==> src/rtl/elevator_request_scheduler.sv <==
// Call latching and SCAN-style goal selection for a three-floor car, plus the door dwell
// timer at each stop. The motion controller moves the car until floor matches goal_floor.
module elevator_request_scheduler #(
    parameter int NUM_FLOORS   = 3,
    parameter int FLOOR_W      = 2,
    parameter int DWELL_CYCLES = 8
) (
    input  logic                  clk,
    input  logic                  button_reset_n,
    input  logic [NUM_FLOORS-1:0] call_req,
    input  logic [FLOOR_W-1:0]    floor,
    input  logic                  moving,
    input  logic                  sos_mode,
    input  logic                  weight_limit_exceeded,
    output logic [FLOOR_W-1:0]    goal_floor,
    output logic [NUM_FLOORS-1:0] pending,
    output logic                  direction,
    output logic                  door_open,
    output logic                  arrived,
    output logic [2:0]            state_dbg
);

    localparam int CNT_W = (DWELL_CYCLES > 1) ? $clog2(DWELL_CYCLES) : 1;
    localparam logic [CNT_W-1:0] CNT_LAST = CNT_W'(DWELL_CYCLES - 1);

    typedef enum logic [2:0] {
        IDLE       = 3'd0,
        SERVE_UP   = 3'd1,
        SERVE_DOWN = 3'd2,
        DWELL      = 3'd3,
        HALT       = 3'd4
    } state_t;

    state_t                state, state_n;
    logic [FLOOR_W-1:0]    goal_n;
    logic                  dir_n;
    logic [CNT_W-1:0]      dwell_cnt, cnt_n;
    logic [NUM_FLOORS-1:0] pend_n;

    logic                  floor_valid, here;
    logic                  has_above, has_below, pick_up;
    logic [FLOOR_W-1:0]    up_tgt, dn_tgt, dist_up, dist_dn;
    logic                  go_dwell, go_up, go_down, go_idle;
    logic                  absorb;

    assign floor_valid = (int'(floor) < NUM_FLOORS);
    assign here        = floor_valid && pending[floor];

    // Nearest pending floor strictly above and strictly below the car.
    always_comb begin
        has_above = 1'b0;
        has_below = 1'b0;
        up_tgt    = '0;
        dn_tgt    = '0;
        for (int i = NUM_FLOORS - 1; i >= 0; i--) begin
            if (pending[i] && (i > int'(floor))) begin
                has_above = 1'b1;
                up_tgt    = FLOOR_W'(i);
            end
        end
        for (int i = 0; i < NUM_FLOORS; i++) begin
            if (pending[i] && (i < int'(floor))) begin
                has_below = 1'b1;
                dn_tgt    = FLOOR_W'(i);
            end
        end
    end

    assign dist_up = up_tgt - floor;
    assign dist_dn = floor - dn_tgt;
    // Equal distance resolves upward.
    assign pick_up = has_above && (!has_below || (dist_up <= dist_dn));

    always_comb begin
        state_n  = state;
        goal_n   = goal_floor;
        dir_n    = direction;
        cnt_n    = dwell_cnt;
        go_dwell = 1'b0;
        go_up    = 1'b0;
        go_down  = 1'b0;
        go_idle  = 1'b0;
        if (sos_mode) begin
            state_n = HALT;
            if (floor_valid) goal_n = floor;
        end else if (floor_valid) begin
            case (state)
                IDLE: begin
                    if (here && !moving) go_dwell = 1'b1;
                    else if (pick_up)    go_up    = 1'b1;
                    else if (has_below)  go_down  = 1'b1;
                end
                SERVE_UP: begin
                    if (floor == goal_floor) go_dwell = !moving;
                    else if (has_above)      go_up    = 1'b1;
                    else if (has_below)      go_down  = 1'b1;
                    else                     go_idle  = 1'b1;
                end
                SERVE_DOWN: begin
                    if (floor == goal_floor) go_dwell = !moving;
                    else if (has_below)      go_down  = 1'b1;
                    else if (has_above)      go_up    = 1'b1;
                    else                     go_idle  = 1'b1;
                end
                DWELL: begin
                    if (!weight_limit_exceeded) begin
                        if (dwell_cnt == CNT_LAST) begin
                            cnt_n   = '0;
                            go_up   = has_above && (direction || !has_below);
                            go_down = has_below && (!direction || !has_above);
                            go_idle = !has_above && !has_below;
                        end else begin
                            cnt_n = dwell_cnt + 1'b1;
                        end
                    end
                end
                HALT:    go_idle = 1'b1;
                default: go_idle = 1'b1;
            endcase

            if (go_dwell) begin
                state_n = DWELL;
                goal_n  = floor;
                cnt_n   = '0;
            end else if (go_up) begin
                state_n = SERVE_UP;
                dir_n   = 1'b1;
                goal_n  = up_tgt;
            end else if (go_down) begin
                state_n = SERVE_DOWN;
                dir_n   = 1'b0;
                goal_n  = dn_tgt;
            end else if (go_idle) begin
                state_n = IDLE;
            end
        end
    end

    // A call for the floor the door is open at is absorbed rather than re-latched.
    assign absorb = floor_valid && ((state == DWELL) || (state_n == DWELL));

    always_comb begin
        pend_n = pending;
        if (sos_mode) begin
            pend_n = '0;
        end else if (state != HALT) begin
            pend_n = pending | call_req;
            if (absorb) pend_n = pend_n & ~(NUM_FLOORS'(1) << floor);
        end
    end

    always_ff @(posedge clk) begin
        if (!button_reset_n) begin
            state      <= IDLE;
            pending    <= '0;
            goal_floor <= '0;
            direction  <= 1'b1;
            dwell_cnt  <= '0;
            arrived    <= 1'b0;
        end else begin
            state      <= state_n;
            pending    <= pend_n;
            goal_floor <= goal_n;
            direction  <= dir_n;
            dwell_cnt  <= cnt_n;
            arrived    <= (state_n == DWELL) && (state != DWELL);
        end
    end

    assign door_open = (state == DWELL);
    assign state_dbg = state;

endmodule
==> config.mk <==
export PLATFORM = asap7
export DESIGN_NAME = elevator_request_scheduler
export DESIGN_NICKNAME = d
export VERILOG_FILES = /design/src/rtl/elevator_request_scheduler.sv
export SDC_FILE = /design/constraint.sdc
export NUM_CORES = 1
export LEC_CHECK = 0
export BUFFER_PORTS_ARGS = -buffer_cell BUFx4_ASAP7_75t_R
export CAP_MARGIN = 40
export CELL_PAD_IN_SITES_DETAIL_PLACEMENT = 0
export CELL_PAD_IN_SITES_GLOBAL_PLACEMENT = 1
export CORE_AREA = 1 1 10.3 5.9
export CORNER = TC
export DETAILED_ROUTE_END_ITERATION = 8
export DIE_AREA = 0 0 11.3 6.9
export PLACE_DENSITY = 0.75
export SKIP_LAST_GASP = 1
export SLEW_MARGIN = 20
export SYNTH_ARGS = -nofsm -noshare
export SYNTH_HDL_FRONTEND = slang
export SYNTH_SLANG_ARGS = --single-unit
==> constraint.sdc <==
# times in ps, capacitances in fF
create_clock -name clk -period 415 [get_ports clk]
set_clock_uncertainty 5 [all_clocks]
set_input_delay 62.25 -clock clk [delete_from_list [all_inputs] [get_ports clk]]
set_output_delay 62.25 -clock clk [all_outputs]
set_load 5 [all_outputs]
==> run_results.csv, run 1 <==
group,metric,value,unit
cells_and_area,fin_cells,208,
sta,relSlewSlack,0.735,
sta,fin_ws,48.5,ps
sta,rsz0062_at_grt,"no",
clock_network,cts_buffers,3,
floorplan,fp.dieH,6.90,um
floorplan,initial_core_util,0.430,
sta,hold_viol,0,
floorplan,fp.dieW,11.3,um
cells_and_area,multi_input_area,13.0,sq um
routing,dr.first_iter.drc_count,30,
setup_path,worstSetupPathType,"register to register",
setup_path,crit_start,"state_dbg[1]$_SDFF_PN0_",
clock_network,cts_setup_buffers,0,
setup_path,r2r_slack,49,ps
global_route,grt_max_degree,21,
routing,drc,0,
cells_and_area,finalInstanceArea,21.3,sq um
cells_and_area,nFillCells,229,
clock_network,cts_tree,"done",
clock_network,postCtsResizedCells,0,
sta,final_max_slew_viol_count,0,
place,portBuffers,20,
clock_network,clk_pin_slew,27,ps
yosys,ys_types,36,
yosys,yosys_warnings,1,
clock_network,ctsHoldBuffers,0,
setup_path,max_stage_delay,83,ps
yosys,synth_seq_cells,13,
setup_path,cp-end-kind,"register",
global_route,grt_pass1_wl,653,um
global_route,gr-usage-all-layers,0.0652,
run_status,status,"finished clean",
yosys,syn_nets,163,
place,globalplace.congestion,0.560,
floorplan,die_area,78.0,sq um
pwr,powerDensity,5430,nW/um^2
yosys,ys_seq_area_frac,0.208,
floorplan,core_area,42.4,sq um
routing,wl_m3,159,um
routing,wl_m2,176,um
pwr,finalPower,0.115,mW
routing,wl_per_cell,1.88,um
yosys,synth_flop_cell,"DFFHQNx1",
cells_and_area,syn_to_final_growth,16.6,%
pwr,vdd_ir_drop_max,1.64,mV
place,dp_slack,34.7,ps
yosys,syn_area_per_cell,0.119,sq um
routing,vias_per_cell,7.18,
setup_path,crit_arrival,393,ps
sta,holdWs,41.3,ps
sta,fin_setup_tns,0,ps
place,dp_hpwl,308,um
clock_network,clockBufferDepth,2,
yosys,syn_area,18.2,sq um
routing,wirelength,391,um
setup_path,crit_path_max_fanout,7,
worst_hold_path,hold_start,"button_reset_n",
clock_network,clock-sinks,13,
setup_path,crit_chain,"XNOR2x1, OR5x1, OA31x2, NAND2x2, NOR3x1, AO221x1, OR3x1, NOR2x1",
cells_and_area,mostFrequentLayoutCells,"BUFx4, AO21x1, INVx1, DFFHQNx1, OR3x1",
yosys,synthArstFlopShare,0,
floorplan,io_pins,21,
sta,period_share,0.883,
cells_and_area,layout-drive-gt1-share,0.397,
global_route,grt_overflow,0,
routing,via_count,1493,
sta,setup_violations,0,
place,place_inst,204,
global_route,first_global_vias,1374,
cells_and_area,nets,185,
cells_and_area,diodes,0,
worst_hold_path,hold_class,"primary input to register",
sta,worst-slew-pin-transition,84.9,ps
cells_and_area,final_util,0.502,
clock_network,cts_max_level,1,
place,dpl_cell_area,20.8,sq um
cells_and_area,regArea,3.79,sq um
routing,drtAntennaViolNets,0,
routing,route.m4.wl,36,um
routing,top_layer_used,"M5",
setup_path,required,442,ps
sta,fin_crit,366,ps
floorplan,rows,17,
routing,drt-pass1-iter-count,3,
clock_network,insertion_delay,43,ps
sta,fmax,2730,MHz
setup_path,critPathLaunchType,"register",
setup_path,critPathSlowestCell,"DFFHQNx1",
clock_network,root_buffer,"BUFx2",
run,maxCapViolCount,0,
cells_and_area,layout_commonest_cell,"BUFx4",
setup_path,r2r_start,"state_dbg[1]$_SDFF_PN0_",
pwr,p_leak,19.0,nW
yosys,syn_inst,153,
## cell families (layout without fill, tap and decap cells)
| group | Yosys count | after routing | share of synthesized area |
|---|---|---|---|
| buffers and inverters | 22 | 43 | 0.0808 |
| XOR/XNOR | 5 | 5 | 0.0464 |
| AO/OA/AOI/OAI | 50 | 50 | 0.334 |
| flip-flops | 13 | 13 | 0.208 |
| AND/OR/NAND/NOR | 63 | 63 | 0.331 |
## metal layers
metal | track usage | vias to the layer above
M6 | 0 | 0
M2 | 0.176 | 801
M1 | - | 584
M3 | 0.104 | 87
M7 | 0 | -
M4 | 0.0126 | 21
M5 | 0.0288 | 0
## state kept, by name, summed over array words and instances, names as in the netlist
signal and count:
dwell_cnt 3, goal_floor 2, state_dbg 3, direction 1
arrived 1, pending 3
## Yosys cell counts (3+ instances only)
cell	instances	area (sq um)
AO21x1	16	1.40
DFFHQNx1	13	3.79
INVx1	13	0.569
OR3x1	12	1.05
NOR2x1	11	0.962
OA21x2	11	1.12
AND3x1	10	0.875
NAND2x1	9	0.787
AND2x2	6	0.525
OA211x2	6	0.700
OA31x2	4	0.875
OR2x2	4	0.350
BUFx6f	3	0.437
OR4x1	3	0.306
XNOR2x1	3	0.525
## worst max-delay path: cells and delay by family (launching register included)
kind             cells  cell delay [ps]
AO/OA/AOI/OAI        2               91
XOR/XNOR             1               37
flip-flops           1               83
AND/OR/NAND/NOR      5              135
## power by group
group | leakage [nW] | internal, mW | total, mW | switching, mW
combinational | 15.6 | 0.0204 | 0.0422 | 0.0218
clock | 0.512 | 0.0175 | 0.0308 | 0.0133
sequential | 2.88 | 0.0392 | 0.0425 | 0.00329
## area by class of cell
type / count / share of cell area
multi-input cells: 118 / 0.610
flip-flops and latches: 13 / 0.178
repair buffers: 23 / 0.108
well taps: 34 / 0.0466
inverters: 16 / 0.0370
clock buffers: 4 / 0.0199
## final timing paths
check	endpoint	depth (start not counted)
setup / recovery	arrived$_SDFF_PN0_	8
hold / removal	dwell_cnt[2]$_SDFFE_PN0P_	2
setup reg to reg	arrived$_SDFF_PN0_	8
hold reg to reg	direction$_SDFFE_PN1P_	2
No activity file was read; power rests on OpenSTA's default activity.
==> inputs of run 2 (changes only) <==
==> constraint.sdc (replaced) <==
# times in ps, capacitances in fF
create_clock -name clk -period 415 [get_ports clk]
set_clock_uncertainty 5 [all_clocks]
set_input_delay 83 -clock clk [delete_from_list [all_inputs] [get_ports clk]]
set_output_delay 83 -clock clk [all_outputs]
set_load 5 [all_outputs]
==> run 2 against run 1 <==
Against the previous run:
- maximum frequency shrank 0.78%
- global-route usage grew 0.42 points
- sequential share of layout area shrank 0.11 points
- total power shrank 6.1%
- largest power group is now combinational cells
==> run_results.csv, run 2 (synthesis results as in run 1) <==
group,metric,value,unit
setup_path,r2r_slack,46,ps
routing,wl_per_cell,1.97,um
cells_and_area,diodes,0,
pwr,p_leak,19.0,nW
routing,wirelength,416,um
floorplan,core_area,42.4,sq um
floorplan,fp.dieW,11.3,um
pwr,vdd_ir_drop_max,1.46,mV
cells_and_area,nets,188,
sta,setup_violations,0,
run,maxCapViolCount,0,
sta,holdWs,61.3,ps
sta,fmax,2710,MHz
cells_and_area,multi_input_area,13.0,sq um
cells_and_area,layout_commonest_cell,"BUFx4",
setup_path,critPathLaunchType,"register",
sta,period_share,0.890,
floorplan,rows,17,
cells_and_area,nFillCells,248,
global_route,grt_pass1_wl,676,um
cells_and_area,regArea,3.79,sq um
clock_network,clock-sinks,13,
clock_network,cts_setup_buffers,0,
floorplan,die_area,78.0,sq um
routing,vias_per_cell,7.29,
cells_and_area,mostFrequentLayoutCells,"BUFx4, AO21x1, INVx1, DFFHQNx1, OR3x1",
clock_network,cts_buffers,3,
sta,hold_viol,0,
place,portBuffers,20,
clock_network,clk_pin_slew,27,ps
global_route,gr-usage-all-layers,0.0694,
clock_network,root_buffer,"BUFx2",
setup_path,worstSetupPathType,"register to register",
setup_path,required,441,ps
routing,via_count,1538,
global_route,grt_max_degree,17,
clock_network,clockBufferDepth,2,
routing,wl_m2,176,um
cells_and_area,syn_to_final_growth,17.4,%
floorplan,fp.dieH,6.90,um
place,dp_hpwl,338,um
clock_network,cts_max_level,1,
floorplan,io_pins,21,
clock_network,ctsHoldBuffers,0,
clock_network,postCtsResizedCells,0,
routing,drtAntennaViolNets,0,
routing,drc,0,
routing,drt-pass1-iter-count,4,
global_route,first_global_vias,1403,
floorplan,initial_core_util,0.430,
routing,dr.first_iter.drc_count,54,
sta,fin_crit,369,ps
setup_path,crit_path_max_fanout,7,
global_route,grt_overflow,0,
sta,final_max_slew_viol_count,0,
setup_path,cp-end-kind,"register",
clock_network,cts_tree,"done",
sta,fin_setup_tns,0,ps
cells_and_area,layout-drive-gt1-share,0.407,
place,globalplace.congestion,0.556,
worst_hold_path,hold_class,"primary input to register",
sta,worst-slew-pin-transition,86.0,ps
run_status,status,"finished clean",
sta,rsz0062_at_grt,"no",
setup_path,crit_arrival,395,ps
pwr,powerDensity,5070,nW/um^2
clock_network,insertion_delay,43,ps
sta,relSlewSlack,0.731,
routing,route.m4.wl,47,um
routing,wl_m3,175,um
run 2: critical path: stages, from the launching register on:
cell and delay, ps:
DFFHQNx1 89, INVx5 12, OR3x2 48, OR4x1 44, OAI22x1 32, NOR2x2 27
AO21x1 36, NAND3x2 25, OA31x2 34
run 2: routing by layer:
metal  up-vias  share of wire  global-route usage
M1         589              -                   -
M2         827           0.42               0.181
M3         101           0.42               0.117
M4          21           0.11              0.0184
M5           0          0.041              0.0250
M6           0              0                   0
M7           -              0                   0
run 2: cell type report:
cell class	instances	share of cell area
inverter	16	0.0368
sequential	13	0.177
clock buffer	4	0.0136
timing repair buffer	26	0.120
multi-input combinational	118	0.606
tap	34	0.0464
run 2: path summary, 6_finish.rpt:
check | startpoint | to | cells after the start
worst max-delay path | state_dbg[2]$_SDFF_PN0_ | pending[2]$_SDFFE_PP0P_ | 8
worst min-delay path | button_reset_n | dwell_cnt[2]$_SDFFE_PN0P_ | 2
worst max register to register | state_dbg[2]$_SDFF_PN0_ | pending[2]$_SDFFE_PP0P_ | 8
worst min register to register | direction$_SDFFE_PN1P_ | direction$_SDFFE_PN1P_ | 2
run 2: power breakdown:
part	total [mW]	internal, mW	switching (mW)
sequential	0.0426	0.0392	0.00340
combinational	0.0432	0.0212	0.0220
clock	0.0226	0.00979	0.0128
run 2: metrics by stage:
stage / total power [mW] / setup WS, ps / utilization / cells / instance area (sq um)
after CTS: 0.109 / 48.1 / 0.505 / 211 / 21.4
after global placement: 0.0872 / 27.6 / 0.498 / 207 / 21.1
after global routing: 0.112 / 35.3 / 0.505 / 211 / 21.4
after floorplan: 0.0783 / 52.9 / - / 153 / 18.2
final: 0.108 / 45.6 / 0.505 / 211 / 21.4
after detailed placement: 0.0872 / 27.9 / 0.498 / 207 / 21.1
==> inputs of run 3 (changes only) <==
- BUFFER_PORTS_ARGS: -buffer_cell BUFx4_ASAP7_75t_R -> unset
- CORE_AREA: 1 1 10.3 5.9 -> 1 1 9.9 5.7
- DIE_AREA: 0 0 11.3 6.9 -> 0 0 10.9 6.7
- DONT_BUFFER_PORTS: unset -> 1
==> run 3 against run 2 <==
Against the previous run:
- non-clock buffer count decreased by 22
- core utilization is 3.3 points lower
- combinational power shrank 17%
- maximum frequency shrank 2.7%
- via count is 1.7% lower
- flip-flop and latch count unchanged
- sequential share of layout area increased by 2.0 points
- sequential power about the same
- register-to-register slack got worse by 10 ps
- die area fell by 6.3%
- first-iteration DRC count is 44% lower
- worst setup slack lost 10 ps
==> run_results.csv, run 3 (synthesis results as in run 1) <==
group,metric,value,unit
cells_and_area,syn_to_final_growth,5.20,%
cells_and_area,layout_commonest_cell,"AO21x1",
place,globalplace.congestion,0.584,
clock_network,cts_tree,"done",
floorplan,die_area,73.0,sq um
worst_hold_path,hold_class,"primary input to register",
clock_network,root_buffer,"BUFx2",
cells_and_area,final_util,0.472,
routing,drt-pass1-iter-count,2,
global_route,grt_pass1_wl,666,um
routing,vias_per_cell,8.00,
run,maxCapViolCount,0,
pwr,vdd_ir_drop_max,1.12,mV
routing,wirelength,420,um
sta,relSlewSlack,0.760,
cells_and_area,mostFrequentLayoutCells,"AO21x1, INVx1, DFFHQNx1",
global_route,grt_util_m4,0.0239,
floorplan,rows,17,
sta,worst-slew-pin-transition,76.8,ps
sta,rsz0062_at_grt,"no",
cells_and_area,nets,166,
routing,drc,0,
floorplan,core_area,40.6,sq um
routing,dr.first_iter.drc_count,30,
setup_path,required,449,ps
floorplan,io_pins,21,
sta,fin_setup_tns,0,ps
place,portBuffers,0,
cells_and_area,layout-drive-gt1-share,0.323,
floorplan,initial_core_util,0.448,
clock_network,cts_buffers,3,
clock_network,insertion_delay,43,ps
cells_and_area,fin_cells,189,
global_route,grt_util_m3,0.127,
sta,setup_violations,0,
global_route,gr-usage-all-layers,0.0726,
global_route,grt_max_degree,21,
sta,fmax,2630,MHz
setup_path,worstSetupPathType,"register to register",
clock_network,clk_pin_slew,25,ps
setup_path,cp-end-kind,"register",
routing,via_count,1512,
clock_network,postCtsResizedCells,0,
pwr,p_leak,15.7,nW
setup_path,crit_path_max_fanout,9,
sta,final_max_slew_viol_count,0,
routing,drtAntennaViolNets,0,
clock_network,clockBufferDepth,2,
routing,wl_per_cell,2.22,um
floorplan,fp.dieH,6.70,um
sta,fin_crit,380,ps
pwr,powerDensity,5260,nW/um^2
floorplan,fp.dieW,10.9,um
global_route,grt_most_used_layer,"M2",
setup_path,crit_arrival,414,ps
setup_path,critPathLaunchType,"register",
global_route,grt_overflow,0,
clock_network,clock-sinks,13,
sta,hold_viol,0,
cells_and_area,finalInstanceArea,19.2,sq um
sta,period_share,0.914,
clock_network,ctsHoldBuffers,0,
clock_network,cts_max_level,1,
place,dpl_cell_area,18.9,sq um
clock_network,cts_setup_buffers,0,
run_status,status,"finished clean",
global_route,first_global_vias,1282,
place,place_inst,185,
place,dp_hpwl,325,um
global_route,gr-usage-m2,0.186,
cells_and_area,diodes,0,
## run 3: per-layer routing
metal	routed length, um	part of all wire
M7	0	0
M3	173	0.41
M4	48	0.11
M5	13	0.031
M2	185	0.44
M6	0	0
## run 3: path summary, 6_finish.rpt
check                                 start                          to  slack, ps  cells past startpoint
hold / removal               button_reset_n   dwell_cnt[2]$_SDFFE_PN0P_         32                      1
setup reg to reg    state_dbg[2]$_SDFF_PN0_  goal_floor[1]$_SDFFE_PN0P_         35                      8
hold reg to reg   dwell_cnt[1]$_SDFFE_PN0P_   dwell_cnt[1]$_SDFFE_PN0P_         76                      2
setup / recovery    state_dbg[2]$_SDFF_PN0_  goal_floor[1]$_SDFFE_PN0P_         35                      8
## run 3: metrics by stage
step	setup WS, ps	total power [mW]	hold slack [ps]
global placement	47.5	0.0797	74.6
CTS	40.6	0.101	31.6
finish	35.5	0.101	31.9
global route	30.1	0.104	29.7
floorplan	52.9	0.0783	72.2
detailed placement	39.9	0.0795	76.6
## run 3: worst max-delay path: stages (launching register included)
cell and delay [ps]:
DFFHQNx1 85, INVx5 27, OR3x2 51, OR4x1 43, OAI22x1 31, NOR2x2 26, AO32x1 45, AO21x1 27
OA211x2 31
## run 3: power breakdown
group	internal [mW]	total [mW]	switching, mW
Sequential	0.0392	0.0426	0.00347
Clock	0.00979	0.0224	0.0126
Combinational	0.0164	0.0359	0.0194
## run 3: cell type report
cell class / instances / area (sq um)
fill: 215 / 21.5
clock buffer: 4 / 0.292
sequential: 13 / 3.79
inverter: 16 / 0.787
timing repair buffer: 4 / 0.350
tap: 34 / 0.991
multi-input combinational: 118 / 13.0
